## src/rtl/adder_share_pkg.sv

```systemverilog
// ---------------------------------------------------------------------------
// adder_share_pkg
// Shared types and helpers for the adder-sharing controller.
//   state_t   : controller FSM states
//   MAX_NREQ  : largest supported requester count (sets pointer width)
//   PTR_W     : width of requester indices / round-robin pointer
//   next_rr() : round-robin successor of a requester index, wrapping at n
// ---------------------------------------------------------------------------
package adder_share_pkg;

  localparam int MAX_NREQ = 8;
  localparam int PTR_W    = $clog2(MAX_NREQ);

  typedef enum logic [1:0] {
    IDLE     = 2'd0,
    ISSUE    = 2'd1,
    WAIT_SUM = 2'd2,
    RETURN   = 2'd3
  } state_t;

  // Index following ptr among n requesters, wrapping n-1 -> 0.
  function automatic logic [PTR_W-1:0] next_rr(input logic [PTR_W-1:0] ptr, input int n);
    logic [PTR_W-1:0] res;
    if (int'(ptr) >= n - 1) res = '0;
    else                    res = ptr + PTR_W'(1);
    return res;
  endfunction

endpackage

```

## src/rtl/rr_arbiter_core.sv

```systemverilog
// ---------------------------------------------------------------------------
// rr_arbiter_core
// Purely combinational round-robin pick: the first asserted request at or
// after ptr, searching upward and wrapping from NREQ-1 back to 0.
// Ports:
//   req      in  NREQ   request vector
//   ptr      in  PTR_W  highest-priority index this cycle (< NREQ)
//   grantOh  out NREQ   one-hot grant (zero when no request)
//   grantIdx out PTR_W  index of the granted requester
//   anyReq   out 1      at least one request present
// ---------------------------------------------------------------------------
module rr_arbiter_core
  import adder_share_pkg::*;
#(
  parameter int NREQ = 4
) (
  input  logic [NREQ-1:0]  req,
  input  logic [PTR_W-1:0] ptr,
  output logic [NREQ-1:0]  grantOh,
  output logic [PTR_W-1:0] grantIdx,
  output logic             anyReq
);

  // Each requester's distance from ptr in wrap-around order; the requesting
  // index with the smallest distance wins.
  always_comb begin
    int bestDist;
    // NOTE: every variable written here gets a default first, so no path
    // leaves a value unassigned and no latch is inferred.
    grantOh  = '0;
    grantIdx = '0;
    anyReq   = 1'b0;
    bestDist = NREQ;
    for (int j = 0; j < NREQ; j++) begin
      if (req[j] && (((j + NREQ - int'(ptr)) % NREQ) < bestDist)) begin
        bestDist = (j + NREQ - int'(ptr)) % NREQ;
        grantIdx = PTR_W'(j);
        anyReq   = 1'b1;
      end
    end
    for (int j = 0; j < NREQ; j++) begin
      grantOh[j] = anyReq && (grantIdx == PTR_W'(j));
    end
  end

endmodule

```

## src/rtl/adder_share_ctrl.sv

```systemverilog
// ---------------------------------------------------------------------------
// adder_share_ctrl
// Shares one handshaked adder (A,B -> SUM) among NREQ requesters. A requester
// is picked round-robin, its operands are issued, the sum is awaited and then
// returned to that requester only. A watchdog aborts a sum that never comes.
// Ports:
//   clk, rst_n           clock, asynchronous active-low reset
//   req_valid/req_ready  per-requester operand handshake (req_ready one-hot)
//   req_a, req_b         operands, requester i at [i*WIDTH +: WIDTH]
//   add_valid/add_ready  operand pair to the adder, add_a/add_b payload
//   sum_valid/sum_ready  result from the adder, sum_in payload
//   rsp_valid/rsp_ready  per-requester result handshake, rsp_sum shared bus
//   busy                 a transaction is in flight
//   err                  sticky watchdog flag, cleared only by reset
// ---------------------------------------------------------------------------
module adder_share_ctrl
  import adder_share_pkg::*;
#(
  parameter int NREQ    = 4,
  parameter int WIDTH   = 8,
  parameter int TIMEOUT = 64
) (
  input  logic                  clk,
  input  logic                  rst_n,
  input  logic [NREQ-1:0]       req_valid,
  input  logic [NREQ*WIDTH-1:0] req_a,
  input  logic [NREQ*WIDTH-1:0] req_b,
  output logic [NREQ-1:0]       req_ready,
  output logic                  add_valid,
  output logic [WIDTH-1:0]      add_a,
  output logic [WIDTH-1:0]      add_b,
  input  logic                  add_ready,
  input  logic                  sum_valid,
  input  logic [WIDTH-1:0]      sum_in,
  output logic                  sum_ready,
  output logic [NREQ-1:0]       rsp_valid,
  output logic [WIDTH-1:0]      rsp_sum,
  input  logic [NREQ-1:0]       rsp_ready,
  output logic                  busy,
  output logic                  err
);

  localparam int WD_W = $clog2(TIMEOUT);

  state_t             state, stateNext;
  logic [PTR_W-1:0]   rrPtr, grantReg, arbIdx;
  logic [NREQ-1:0]    grantOhReg, arbOh;
  logic               arbAny;
  logic [WIDTH-1:0]   aReg, bReg, sumReg, selA, selB;
  logic [WD_W-1:0]    wdCnt;
  logic               errReg;
  logic               accept, rspTaken, wdExpire;

  rr_arbiter_core #(.NREQ(NREQ)) u_arb (
    .req      (req_valid),
    .ptr      (rrPtr),
    .grantOh  (arbOh),
    .grantIdx (arbIdx),
    .anyReq   (arbAny)
  );

  // Operands of the winning requester (arbOh is one-hot or zero).
  always_comb begin
    selA = '0;
    selB = '0;
    for (int i = 0; i < NREQ; i++) begin
      if (arbOh[i]) begin
        selA = req_a[i*WIDTH +: WIDTH];
        selB = req_b[i*WIDTH +: WIDTH];
      end
    end
  end

  assign accept   = (state == IDLE) && arbAny;
  assign rspTaken = (state == RETURN) && |(rsp_ready & grantOhReg);
  // The last allowed WAIT_SUM cycle passes without a sum.
  assign wdExpire = (state == WAIT_SUM) && !sum_valid && (wdCnt == WD_W'(TIMEOUT - 1));

  always_comb begin
    stateNext = state;
    unique case (state)
      IDLE:     if (arbAny) stateNext = ISSUE;
      ISSUE:    if (add_ready) stateNext = WAIT_SUM;
      WAIT_SUM: begin
        if (sum_valid)     stateNext = RETURN;
        else if (wdExpire) stateNext = IDLE;
      end
      RETURN:   if (rspTaken) stateNext = IDLE;
      default:  stateNext = IDLE;
    endcase
  end

  // NOTE: sequential state is assigned with non-blocking assignments only, so
  // every register samples pre-edge values regardless of block ordering.
  always_ff @(posedge clk or negedge rst_n) begin
    if (!rst_n) state <= IDLE;
    else        state <= stateNext;
  end

  // NOTE: the operand/result latches feed outputs directly, so they are reset
  // along with the control state to present all-zero outputs after reset.
  always_ff @(posedge clk or negedge rst_n) begin
    if (!rst_n) begin
      rrPtr      <= '0;
      grantReg   <= '0;
      grantOhReg <= '0;
      aReg       <= '0;
      bReg       <= '0;
      sumReg     <= '0;
      wdCnt      <= '0;
      errReg     <= 1'b0;
    end else begin
      if (accept) begin
        aReg       <= selA;
        bReg       <= selB;
        grantReg   <= arbIdx;
        grantOhReg <= arbOh;
      end
      if (state == ISSUE && add_ready) wdCnt <= '0;
      if (state == WAIT_SUM) begin
        if (sum_valid)      sumReg <= sum_in;
        else if (wdExpire)  errReg <= 1'b1;
        else                wdCnt  <= wdCnt + WD_W'(1);
      end
      // A completed or aborted transaction both hand priority onward.
      if (rspTaken || wdExpire) rrPtr <= next_rr(grantReg, NREQ);
    end
  end

  // req_ready is the accept strobe of the IDLE cycle; held low during reset
  // so that pending requests cannot be taken while rst_n is asserted.
  assign req_ready = (accept && rst_n) ? arbOh : '0;
  assign add_valid = (state == ISSUE);
  assign add_a     = aReg;
  assign add_b     = bReg;
  assign sum_ready = (state == WAIT_SUM);
  assign rsp_valid = (state == RETURN) ? grantOhReg : '0;
  assign rsp_sum   = sumReg;
  assign busy      = (state != IDLE);
  assign err       = errReg;

endmodule

```

## config.mk

```make
export PLATFORM = asap7
export DESIGN_NAME = adder_share_ctrl
export DESIGN_NICKNAME = d
export VERILOG_FILES = /design/src/rtl/adder_share_pkg.sv /design/src/rtl/rr_arbiter_core.sv /design/src/rtl/adder_share_ctrl.sv
export SDC_FILE = /design/constraint.sdc
export NUM_CORES = 1
export LEC_CHECK = 0
export ABC_AREA = 1
export BUFFER_PORTS_ARGS = -buffer_cell BUFx3_ASAP7_75t_R
export CAP_MARGIN = 20
export CELL_PAD_IN_SITES_DETAIL_PLACEMENT = 0
export CELL_PAD_IN_SITES_GLOBAL_PLACEMENT = 1
export CORE_MARGIN = 1
export CORE_UTILIZATION = 40
export CORNER = BC
export CTS_CLUSTER_DIAMETER = 10
export DETAILED_ROUTE_END_ITERATION = 16
export PLACE_DENSITY_LB_ADDON = 0.12
export SYNTH_ARGS = -nofsm -noshare
export SYNTH_HDL_FRONTEND = slang
export SYNTH_SLANG_ARGS = --single-unit
export TNS_END_PERCENT = 30
```

## constraint.sdc

```tcl
# times in ps, capacitances in fF
create_clock -name clk -period 690 [get_ports clk]
set_clock_uncertainty 20 [all_clocks]
set_input_delay 34.5 -clock clk [delete_from_list [all_inputs] [get_ports clk]]
set_output_delay 34.5 -clock clk [all_outputs]
set_load 2 [all_outputs]
```

Yosys cells after proc, flatten, opt, wreduce, memory -nomap -nowiden
Cells that the tools add are included.

Reductions and logical operators: 27. Bitwise logic cells: 6. Equality and inequality tests: 11. Muxes and demuxes: 31. Add/subtract/negate cells: 6. $lt $le $gt $ge: 5.

Operator list (count): < comparator 3 x 32 -> 1 bit (3); 2-to-1 mux 32 bit (3); 2-to-1 mux 8 bit (8); 2-to-1 mux 6 bit (4); subtractor 3 x 3 -> 4 bit, first input constant (4); logical AND 1 bit (14); 2-to-1 mux 2 bit (7); equality test 2 bit, second input constant (4); 2-to-1 mux 4 bit (2); one-hot mux 2 bit (4 select lines) (1); OR reduction 2 bit (4); adder 6 x 1 -> 6 bit, second input constant (1); equality test 6 bit, second input constant (1); 2-to-1 mux 1 bit (5); AND 1 bit (4); AND 4 bit (1); equality test 2 x 1 -> 1 bit, second input constant (2); < comparator 3 x 4 -> 1 bit, second input constant (1); inequality test 2 bit, second input constant (2); AND reduction 4 bit (1); OR reduction 4 bit (1); adder 3 x 1 -> 3 bit, second input constant (1); >= comparator 3 x 2 -> 1 bit, second input constant (1); zero test 3 bit (1); other kinds (10) (10).

Bits in registers: 43. Logic and storage cells: 95.

Longest topological paths before layout
Gate-level depths: netlist (run 1).

Depth after elaboration: 21. Depth in mapped cells: 10.

Cells and area by module
From an unflattened synthesis (run 1), not the netlist that was laid out.

Cell total of the unflattened synthesis: 361. Area total of the unflattened synthesis: 44.309 sq um.

By module, submodules not included: adder_share_ctrl (cells each 316, times used 1, area an instance 39.760 sq um); rr_arbiter_core (cells each 45, times used 1, area an instance 4.549 sq um).

Worst setup path after synthesis (run 1)
No wires, ideal clock.

Path type: flip-flop to output port. Start point: reg rrPtr[1]. End point: out req_ready[0]. Data arrival time: 210.1 ps. Path slack: 425.4 ps. Cell stages (with the launch flop): 8. Cells stage by stage: DFFASRHQNx1 INVx1 OAI21x1 NAND2x2 NAND2x2 BUFx2 NOR2x1 AND2x2.

Longest elaborated chain between the ends: 18.

RTL lines: start: declaration (RTL line adder_share_ctrl.sv:46) `logic [PTR_W-1:0] rrPtr, grantReg, arbIdx;`; start signal: assignment (RTL line adder_share_ctrl.sv:126) `if (rspTaken || wdExpire) rrPtr <= next_rr(grantReg, NREQ);`; subtractor 3 x 3 -> 4 bit (RTL line rr_arbiter_core.sv:35, rr_arbiter_core.sv:36); OR reduction 2 bit (no line); AND 1 bit (no line); < comparator 3 x 4 -> 1 bit (RTL line rr_arbiter_core.sv:35) `if (req[j] && (((j + NREQ - int'(ptr)) % NREQ) < bestDist)) begin`; logical AND 1 bit (RTL line rr_arbiter_core.sv:35); 2-to-1 mux 32 bit (RTL line rr_arbiter_core.sv:35); < comparator 3 x 32 -> 1 bit (RTL line rr_arbiter_core.sv:35); logical AND 1 bit (RTL line rr_arbiter_core.sv:35); [2 not listed]; logical AND 1 bit (RTL line rr_arbiter_core.sv:35); 2-to-1 mux 32 bit (RTL line rr_arbiter_core.sv:35); < comparator 3 x 32 -> 1 bit (RTL line rr_arbiter_core.sv:35); logical AND 1 bit (RTL line rr_arbiter_core.sv:35); 2-to-1 mux 2 bit / 2-to-1 mux 1 bit (equally long branches) (RTL line rr_arbiter_core.sv:35); zero test 3 bit / logical AND 1 bit (equally long branches) (RTL line rr_arbiter_core.sv:42, adder_share_ctrl.sv:74); logical AND 1 bit (on tied branches) (RTL line rr_arbiter_core.sv:42, adder_share_ctrl.sv:132); 2-to-1 mux 4 bit (*) (RTL line adder_share_ctrl.sv:132) `assign req_ready = (accept && rst_n) ? arbOh : '0;`; end: declaration (RTL line adder_share_ctrl.sv:28) `output logic [NREQ-1:0] req_ready,`.

Mark *: on every way between the ends. The rest lies on a longest branch, timed or not.

Worst setup path in the final report (run 1)
Start point: reg rrPtr[1]. End point: out req_ready[1].

Longest elaborated chain between the ends: 18.

RTL lines (RTL line): subtractor 3 x 3 -> 4 bit (rr_arbiter_core.sv:35, rr_arbiter_core.sv:36); OR reduction 2 bit (no line); AND 1 bit (no line); < comparator 3 x 4 -> 1 bit (rr_arbiter_core.sv:35); logical AND 1 bit (rr_arbiter_core.sv:35); 2-to-1 mux 32 bit (rr_arbiter_core.sv:35); < comparator 3 x 32 -> 1 bit (rr_arbiter_core.sv:35); logical AND 1 bit (rr_arbiter_core.sv:35); [2 not listed]; logical AND 1 bit (rr_arbiter_core.sv:35); 2-to-1 mux 32 bit (rr_arbiter_core.sv:35); < comparator 3 x 32 -> 1 bit (rr_arbiter_core.sv:35); logical AND 1 bit (rr_arbiter_core.sv:35); 2-to-1 mux 2 bit / 2-to-1 mux 1 bit (equally long branches) (rr_arbiter_core.sv:35); equality test 2 x 1 -> 1 bit / logical AND 1 bit (equally long branches) (rr_arbiter_core.sv:42, adder_share_ctrl.sv:74); logical AND 1 bit (on tied branches) (rr_arbiter_core.sv:42, adder_share_ctrl.sv:132); 2-to-1 mux 4 bit (*) (adder_share_ctrl.sv:132).

Marks and branches as above.

==> results of run 1 <==
-- worst reg2reg max path, delay by kind of cell (launching register included) --
kind | cells | stage delay, ps
flops | 1 | 55
simple gates | 3 | 111
compound gates | 4 | 133
buf+inv | 3 | 81
-- what timing repair did --
action                                  4_1_cts  5_1_grt
hold buffers                                 71        0
endpoints found under the setup margin        0        0
hold endpoints to repair                     67        0
-- placed cells by master, fill, tap and decap left out, drive strengths merged, types with 14 or more instances in the layout --
master,netlist,routed
OAI21,32,32
DFFASRHQN,41,41
AO21,14,14
NAND2,30,30
AND3,14,14
NOR2,51,51
INV,102,103
AOI21,37,37
BUF,14,196
NOR3,32,32
TIEHI,1,41
-- Yosys cell counts --
library cell	count	share of area, %
BUFx2	7	1.1
NOR2x1	51	9.6
OR2x2	1	0.19
NAND2x2	3	0.94
XOR2x2	4	1.4
AO21x1	14	2.6
OA21x2	2	0.44
OAI22x1	1	0.31
AOI21x1	37	9.3
OR4x1	1	0.22
AO22x1	4	1.1
BUFx3	7	1.3
OAI21x1	32	8.0
INVx1	99	9.3
AND2x2	4	0.75
AOI22x1	2	0.63
NAND3x1	1	0.34
NOR3x1	32	11
TIEHIx1	1	0.094
NAND2x1	27	5.1
DFFASRHQNx1	41	33
INVx2	3	0.38
AND3x1	14	2.6
-- how the worst max path moves through the flow --
stage               startpoint  depth (start not counted)           end  slack, ps
floorplan             rrPtr[1]                          7  req_ready[0]        425
global placement      rrPtr[1]                         10  req_ready[1]        252
detailed placement    rrPtr[1]                         10  req_ready[1]        247
CTS                   rrPtr[1]                         11  req_ready[1]        189
global route          rrPtr[1]                         11  req_ready[1]        174
finish                rrPtr[1]                         11  req_ready[1]        195
-- layout make-up --
type                            count  area (um^2)  share of cell area, %
Inverter                          102         4.51                   6.83
Timing Repair Buffer              190         15.6                   23.6
Clock inverter                      1       0.0729                  0.111
Sequential cell                    41         15.5                   23.6
Multi-Input combinational cell    230         25.4                   38.5
Tie cell                           41         1.79                   2.72
Tap cell                           78         2.27                   3.45
Clock buffer                        6        0.744                   1.13
-- metrics by stage --
stage	area (um^2)	cells	hold WS, ps
after global placement	59.9	611	21.4
after CTS	65.9	689	1.02
final	65.9	689	2.36
after floorplan	48.4	428	-2.40
after detailed placement	59.9	611	22.3
after global routing	65.9	689	1.83
-- where the power goes --
group / switching (W) / total (W) / internal [W]
clock network: 0.0000295 / 0.0000575 / 0.0000279
logic: 0.000225 / 0.000405 / 0.000180
registers: 0.0000241 / 0.000169 / 0.000145
-- logic make-up (layout without fill, tap and decap cells) --
logic type      after synthesis  in the layout  synth area share (%)
xor+xnor                      4              4                  1.38
compound gates               92             92                  22.4
other cells                   1             41                0.0938
simple gates                134            134                  30.7
flops                        41             41                  33.3
buf+inv                     116            299                  12.1
-- registers in the layout, indices dropped and copies added (netlist names) --
register,flops
err,1
state,2
grantReg,2
wdCnt,6
add_b,8
rrPtr,2
add_a,8
grantOhReg,4
rsp_sum,8
-- routing by layer --
metal	wire, um	GRT usage, %	part of all wire [%]
M2	366	16.2	36
M3	487	16.6	47
M4	110	3.59	11
M5	63	3.24	6.1
M6	0	0	0
M7	0	0	0
==> qor.yml, run 1 <==
status: "finished clean"
crit_family: "compound AO/OA/AOI/OAI gates"
avgViaCountPerCell: 5.46
cts_tree: "done"
drive_gt1_share_pct: 35.0
p_leak_nw: 32.6
hold_class: "input port to async pin"
path_class: "flop to primary output"
timing.final.hold_violations: 0
r2r_start: "rrPtr[1]"
rr_endpoint: "grantOhReg[1]"
gp_congestion: 0.536
setup_ws_ps: 195
nNetsFinal: 695
area_growth_pct: 41.4
overflow: 0
pin_count: 120
min_period_ps: 495
path_buf_inv: 4
drt-wirelength-per-cell_um: 1.49
grt_start_max_net_pins: 37
fp.dieH_um: 12.8
clkSlewWorstSetupHoldPaths_ps: 18
die-area_um2: 164
cts_htree_levels: 2
utilization_pct: 58.3
slew_violations: 0
crit_path_max_fanout: 36
io_buffer_count: 119
drtAntennaViolNets: 0
crit_path_end_kind: "primary output"
rrSetupSlack_ps: 277
p_total_w: 0.000632
synth_seq_area_share_pct: 33.3
vias: 3761
synth_cell_types: 23
r2r_cells: 10
clock_path_buffers: 2
gr-usage-all-layers_pct: 8.08
cp.required_ps: 636
routed_wl_um: 1030
hpwl_um: 776
root_buffer: "BUFx4"
pwr_density_cell_nw_per_um2: 9580
worst_pin_slew_ps: 187
numCtsBuffers: 5
initial_core_util_pct: 41.2
crit_chain: "INVx1 > NAND2x1 > AOI21x1 > BUFx2 > OAI21x1 > NAND2x2 > OAI21x1 > INVx2 > NAND2x1 > NOR2x1 > BUFx3"
drtIter0Drc: 25
timing.final.crit_share_pct: 71.7
drc: 0
ys_warn_count: 1
netlist_instances: 388
synth_seq_cells: 41
synth_area_um2: 46.6
relSlewSlack_pct: 41.5
rows: 39
slowest_stage: "OAI21x1"
preCtsSetupSlack_ps: 247
diodes: 0
cts.sinks: 41
setup_tns_ps: 0
cap_viol_max_count: 0
die_width_um: 12.8
cp.arrival_ps: 441
first_global_vias: 3861
fillers: 677
setup_viol: 0
startpoint_type: "flop"
cts_resized: 0
critPathMaxStageDelay_ps: 92
avgSynthCellArea_um2: 0.120
rsz0062_at_grt: "no"
core_area_um2: 113
drt_pre_antenna_iters: 3
clk_latency_ps: 42
max_freq_mhz: 2020
vdd_drop_max_mv: 3.68
grt_pass1_wl_um: 1730
cts_setup_buffers: 0
Power figures use the tool's default switching activity.
==> run 2: changes to the inputs <==
--- a/config.mk
+++ b/config.mk
@@ -11,7 +11,7 @@
 export CELL_PAD_IN_SITES_DETAIL_PLACEMENT = 0
 export CELL_PAD_IN_SITES_GLOBAL_PLACEMENT = 1
 export CORE_MARGIN = 1
-export CORE_UTILIZATION = 40
+export CORE_UTILIZATION = 36
 export CORNER = BC
 export CTS_CLUSTER_DIAMETER = 10
 export DETAILED_ROUTE_END_ITERATION = 16
==> constraint.sdc (replaced) <==
# times in ps, capacitances in fF
create_clock -name clk -period 445 [get_ports clk]
set_clock_uncertainty 20 [all_clocks]
set_input_delay 22.25 -clock clk [delete_from_list [all_inputs] [get_ports clk]]
set_output_delay 22.25 -clock clk [all_outputs]
set_load 2 [all_outputs]
==> qor.yml, run 2 (same netlist as run 1, synthesis figures left out) <==
status: "finished with violations"  # was finished clean
failed_checks: "hold timing"
cap_viol_max_count: 0  # unchanged
clock_path_buffers: 2  # unchanged
cts_htree_levels: 2  # unchanged
design_area_um2: 72.1  # was 65.9 um^2
grt_start_max_net_pins: 42  # was 37
startpoint_type: "flop"  # unchanged
gp_congestion: 0.514  # was 0.536
rows: 41  # was 39
crit_chain: "INVx1 > NAND2x1 > AOI21x1 > BUFx2 > OAI21x1 > NAND2x2 > OAI21x1 > INVx2 > NAND2x1 > NOR2x1 > BUFx3"  # unchanged
clk_latency_ps: 43  # was 42 ps
setup_ws_ps: 63.2  # was 195 ps
vias: 4250  # was 3761
slew_violations: 0  # unchanged
crit_path_end_kind: "primary output"  # unchanged
initial_core_util_pct: 37.1  # was 41.2%
gr-usage-all-layers_pct: 8.08  # about the same
diodes: 0  # unchanged
worst_pin_slew_ps: 162  # was 187 ps
drive_gt1_share_pct: 42.8  # was 35.0%
drt-wirelength-per-cell_um: 1.48  # was 1.49 um
setup_viol: 0  # unchanged
vdd_drop_max_mv: 3.22  # was 3.68 mV
cts_tree: "done"  # unchanged
drc: 0  # unchanged
pwr_density_cell_nw_per_um2: 14600  # was 9580 nW/um^2
numCtsBuffers: 5  # unchanged
die_width_um: 13.4  # was 12.8 um
cts_hold_buf: 127  # was 71
core_area_um2: 126  # was 113 um^2
drtAntennaViolNets: 0  # unchanged
final_common_cell: "BUFx2"  # was BUFx3
dr_wl_m3_um: 559  # was 487 um
pin_count: 120  # unchanged
fp.dieH_um: 13.4  # was 12.8 um
relSlewSlack_pct: 49.4  # was 41.5%
nNetsFinal: 777  # was 695
cp.required_ps: 403  # was 636 ps
max_freq_mhz: 2620
timing.final.hold_violations: 2  # was 0
overflow: 0  # unchanged
cts_resized: 0  # unchanged
clkSlewWorstSetupHoldPaths_ps: 19  # was 18 ps
drt_pre_antenna_iters: 3  # unchanged
p_int_w: 0.000596  # was 0.000353 W
p_clk_share_pct: 9.1  # about the same
post_dp_cell_area_um2: 60.2  # was 59.9 um^2
r2r_cells: 12  # was 10
cts.sinks: 41  # unchanged
crit_path_max_fanout: 14  # was 36
rsz0062_at_grt: "no"  # unchanged
area_growth_pct: 54.7  # was 41.4%
netSwitchingFraction_pct: 43.6  # was 44.1%
holdWs_ps: -1.33  # was 2.36 ps
drtIter0Drc: 14  # was 25
setup_tns_ps: 0  # unchanged
grt_pass1_wl_um: 1890  # was 1730 um
timing.final.crit_share_pct: 85.8
slowest_stage: "DFFASRHQNx1"  # was OAI21x1
cp.arrival_ps: 340  # was 441 ps
first_global_vias: 4278  # was 3861
io_buffer_count: 119  # unchanged
final_cell_mix: "BUFx2 (151), BUFx3 (121), INVx1 (99)"  # was BUFx3 (119), INVx1 (99), BUFx2 (71)
cts_setup_buffers: 0  # unchanged
wl_m4_um: 108  # was 110 um
rrSetupSlack_ps: 103  # was 277 ps
min_period_ps: 382
hold_class: "input port to flop"  # was input port to async pin
critPathMaxStageDelay_ps: 56  # was 92 ps
path_class: "flop to primary output"  # unchanged
p_leak_nw: 36.7  # was 32.6 nW
p_seq_share_pct: 25.0  # was 26.8%
avgViaCountPerCell: 5.48  # was 5.46
die-area_um2: 179  # was 164 um^2
preCtsSetupSlack_ps: 119  # was 247 ps
root_buffer: "BUFx4"  # unchanged
routed_wl_um: 1150  # was 1030 um
hpwl_um: 829  # was 776 um
power_switching_w: 0.000460  # was 0.000279 W
power_frac_comb_pct: 66.0  # was 64.1%
wl_m2_um: 409  # was 366 um
min_delay_path_depth: 6
==> run 2: changes by cell type in the layout (fill, tap and decap cells not counted) <==
cell / previous run / this run
BUFx2: 71 / 151
BUFx3: 119 / 121
INVx3: 1 / 2
==> run 2: layout make-up <==
cell class	count	area [um^2]
fillers	722	53.4
multi-input cells	230	25.4
repair buffers	272	21.6
flip-flops and latches	41	15.5
inverters	102	4.51
well taps	82	2.39
tie cells	41	1.79
clock buffers	6	0.744
clock inverters	2	0.146
==> run 2: power by group through the flow <==
stage / Clock (W) / Sequential [W] / Combinational, W
4_1_cts: 0.0000969 / 0.000264 / 0.000688
6_report: 0.0000957 / 0.000264 / 0.000697
5_1_grt: 0.000100 / 0.000267 / 0.000732
3_3_place_gp: 0 / 0.000267 / 0.000561
3_5_place_dp: 0 / 0.000268 / 0.000564
2_1_floorplan: 0 / 0.000263 / 0.000431
==> run 2: per-stage QoR <==
stage | hold WS [ps] | util [%] | instances | power [W]
2_1_floorplan | -14.7 | - | 428 | 0.000693
3_3_place_gp | 19.6 | 48.0 | 617 | 0.000828
3_5_place_dp | 19.6 | 48.0 | 617 | 0.000832
4_1_cts | -3.99 | 56.1 | 752 | 0.00105
5_1_grt | 0.168 | 57.4 | 776 | 0.00110
6_report | -1.33 | 57.4 | 776 | 0.00106
==> run 2: metal layers <==
layer / vias up / global-route usage (%) / share of wire (%)
M1: 1763 / - / -
M2: 2196 / 16.2 / 36
M3: 218 / 16.4 / 49
M4: 69 / 3.48 / 9.4
M5: 4 / 3.61 / 6.3
M6: 0 / 0 / 0
M7: - / 0 / 0
==> run 2: final timing paths <==
kind,from,to
max,rrPtr[1],req_ready[1]
min,req_a[15],add_a[7]
min reg2reg,grantReg[1],grantReg[1]
max in group asynchronous,rst_n,add_a[1]
max reg2reg,rrPtr[1],add_a[1]
min in group asynchronous,rst_n,wdCnt[2]
==> run 2: critical path: cells and delay by family, from the launching register on <==
| family | cells | cell delay, ps |
|---|---|---|
| and+or+nand+nor | 4 | 79 |
| AOI/OAI and AO/OA | 3 | 73 |
| DFF | 1 | 56 |
| buffers and inverters | 4 | 84 |
==> run 3: changes to the inputs <==
--- a/config.mk
+++ b/config.mk
@@ -11,7 +11,7 @@
 export CELL_PAD_IN_SITES_DETAIL_PLACEMENT = 0
 export CELL_PAD_IN_SITES_GLOBAL_PLACEMENT = 1
 export CORE_MARGIN = 1
-export CORE_UTILIZATION = 36
+export CORE_UTILIZATION = 40
 export CORNER = BC
 export CTS_CLUSTER_DIAMETER = 10
 export DETAILED_ROUTE_END_ITERATION = 16
==> constraint.sdc (replaced) <==
# times in ps, capacitances in fF
create_clock -name clk -period 450 [get_ports clk]
set_clock_uncertainty 20 [all_clocks]
set_input_delay 22.5 -clock clk [delete_from_list [all_inputs] [get_ports clk]]
set_output_delay 22.5 -clock clk [all_outputs]
set_load 2 [all_outputs]
==> qor.yml, run 3 (same netlist as run 1, synthesis figures left out) <==
status: "finished with violations"  # unchanged
failed_checks: "hold timing"  # unchanged
fp.dieH_um: 12.8  # was 13.4 um
gp_congestion: 0.556  # was 0.514
hpwl_um: 820  # was 829 um
relSlewSlack_pct: 49.6  # was 49.4%
slowest_stage: "DFFASRHQNx1"  # unchanged
grt_pass1_wl_um: 1930  # was 1890 um
cap_viol_max_count: 0  # unchanged
vdd_drop_max_mv: 6.66  # was 3.22 mV
register_area_um2: 15.5  # unchanged
setup_ws_ps: 69.4  # was 63.2 ps
rsz0062_at_grt: "no"  # unchanged
pwr_density_cell_nw_per_um2: 14500  # was 14600 nW/um^2
vias: 4229  # was 4250
p_int_w: 0.000585  # was 0.000596 W
clock_path_buffers: 2  # unchanged
holdWs_ps: -0.758  # was -1.33 ps
overflow: 0  # unchanged
gr-usage-all-layers_pct: 8.94  # was 8.08%
p_leak_nw: 36.2  # was 36.7 nW
drive_gt1_share_pct: 42.2  # was 42.8%
rows: 39  # was 41
nNetsFinal: 771  # was 777
multi_input_area_um2: 25.4  # unchanged
final_common_cell: "BUFx2"  # unchanged
crit_path_end_kind: "primary output"  # unchanged
drtIter0Drc: 30  # was 14
root_buffer: "BUFx4"  # unchanged
final_cell_mix: "BUFx2 (145), BUFx3 (121), INVx1 (99)"  # was BUFx2 (151), BUFx3 (121), INVx1 (99)
path_class: "flop to primary output"  # unchanged
area_growth_pct: 53.4  # was 54.7%
slew_violations: 0  # unchanged
timing.final.hold_violations: 4  # was 2
die_width_um: 12.8  # was 13.4 um
cts_tree: "done"  # unchanged
p_clk_share_pct: 8.7  # was 9.1%
cts_htree_levels: 2  # unchanged
netSwitchingFraction_pct: 43.6  # about the same
power_switching_w: 0.000451  # was 0.000460 W
p_seq_share_pct: 25.1  # was 25.0%
crit_chain: "INVx1 > NAND2x1 > AOI21x1 > BUFx2 > OAI21x1 > NAND2x2 > OAI21x1 > INVx2 > NAND2x1 > NOR2x1 > BUFx3"  # unchanged
numCtsBuffers: 5  # unchanged
io_buffer_count: 119  # unchanged
drt_pre_antenna_iters: 2  # was 3
min_period_ps: 381
preCtsSetupSlack_ps: 127  # was 119 ps
diodes: 0  # unchanged
clkSlewWorstSetupHoldPaths_ps: 19  # about the same
drtAntennaViolNets: 0  # unchanged
hold_class: "input port to flop"  # unchanged
timing.final.crit_share_pct: 84.6
cts_setup_buffers: 0  # unchanged
utilization_pct: 63.2  # was 57.4%
fillers: 674  # was 722
core_area_um2: 113  # was 126 um^2
initial_core_util_pct: 41.2  # was 37.1%
worst_pin_slew_ps: 161  # was 162 ps
setup_tns_ps: 0  # unchanged
max_freq_mhz: 2630
cp.required_ps: 408  # was 403 ps
pin_count: 120  # unchanged
cts.sinks: 41  # unchanged
grt_start_max_net_pins: 42  # unchanged
setup_viol: 0  # unchanged
drc: 0  # unchanged
startpoint_type: "flop"  # unchanged
cp.arrival_ps: 338  # was 340 ps
crit_path_max_fanout: 16  # was 14
first_global_vias: 4302  # was 4278
clk_latency_ps: 43  # about the same
avgViaCountPerCell: 5.53  # was 5.48
die-area_um2: 164  # was 179 um^2
drt-wirelength-per-cell_um: 1.54  # was 1.48 um
power_frac_comb_pct: 66.2  # was 66.0%
routed_wl_um: 1180  # was 1150 um
critPathMaxStageDelay_ps: 56  # about the same
-- run 3: changes by cell type in the layout (fill, tap and decap cells not counted) --
| cell | before | now |
|---|---|---|
| BUFx2 | 151 | 145 |
| INVx3 | 2 | 1 |
-- run 3: cell type report --
cell class / count / area share (%)
repair buffers: 266 / 29.6
tie cells: 41 / 2.51
clock buffers: 6 / 1.04
flip-flops and latches: 41 / 21.7
multi-input cells: 230 / 35.5
inverters: 102 / 6.30
clock inverters: 1 / 0.102
well taps: 78 / 3.18
-- run 3: layer usage --
metal / routed length (um) / vias up / track usage [%]
M7: 0 / - / 0
M6: 0 / 0 / 0
M5: 63 / 0 / 3.31
M4: 98 / 68 / 3.72
M3: 595 / 209 / 18.9
M2: 421 / 2202 / 17.8
M1: - / 1750 / -
-- run 3: per-stage QoR --
step	total power, W	cell area (um^2)	std cells
floorplan	0.000686	48.4	428
finish	0.00104	71.5	765
global placement	0.000817	60.1	613
CTS	0.00103	70.0	745
global route	0.00108	71.5	765
detailed placement	0.000823	60.1	613
-- run 3: worst max-delay path: cells and delay by family (launching register included) --
kind | cells | cell delay [ps]
buffers and inverters | 4 | 83
and+or+nand+nor | 4 | 81
AOI/OAI and AO/OA | 3 | 70
DFF | 1 | 56
-- run 3: worst paths after layout --
check | from | to | slack [ps] | depth (start not counted)
min in group asynchronous | rst_n | err | 5 | 3
hold reg to reg | grantReg[1] | grantReg[1] | 21 | 1
max in group asynchronous | rst_n | add_b[2] | 371 | 3
hold / removal | req_b[10] | add_b[2] | -0.8 | 6
setup reg to reg | rrPtr[1] | add_a[0] | 106 | 12
setup / recovery | rrPtr[1] | req_ready[1] | 69 | 11
-- run 3: power by group through the flow --
stage	Sequential [W]	Combinational, W	Clock (W)
2_1_floorplan	0.000260	0.000426	0
3_3_place_gp	0.000264	0.000553	0
3_5_place_dp	0.000264	0.000558	0
4_1_cts	0.000260	0.000679	0.0000913
5_1_grt	0.000264	0.000722	0.0000954
6_report	0.000260	0.000686	0.0000900
-- run 3: timing repair --
action	4_1_cts	5_1_grt
gates resized for setup	0	0
hold endpoints to repair	69	14
hold buffers	125	20
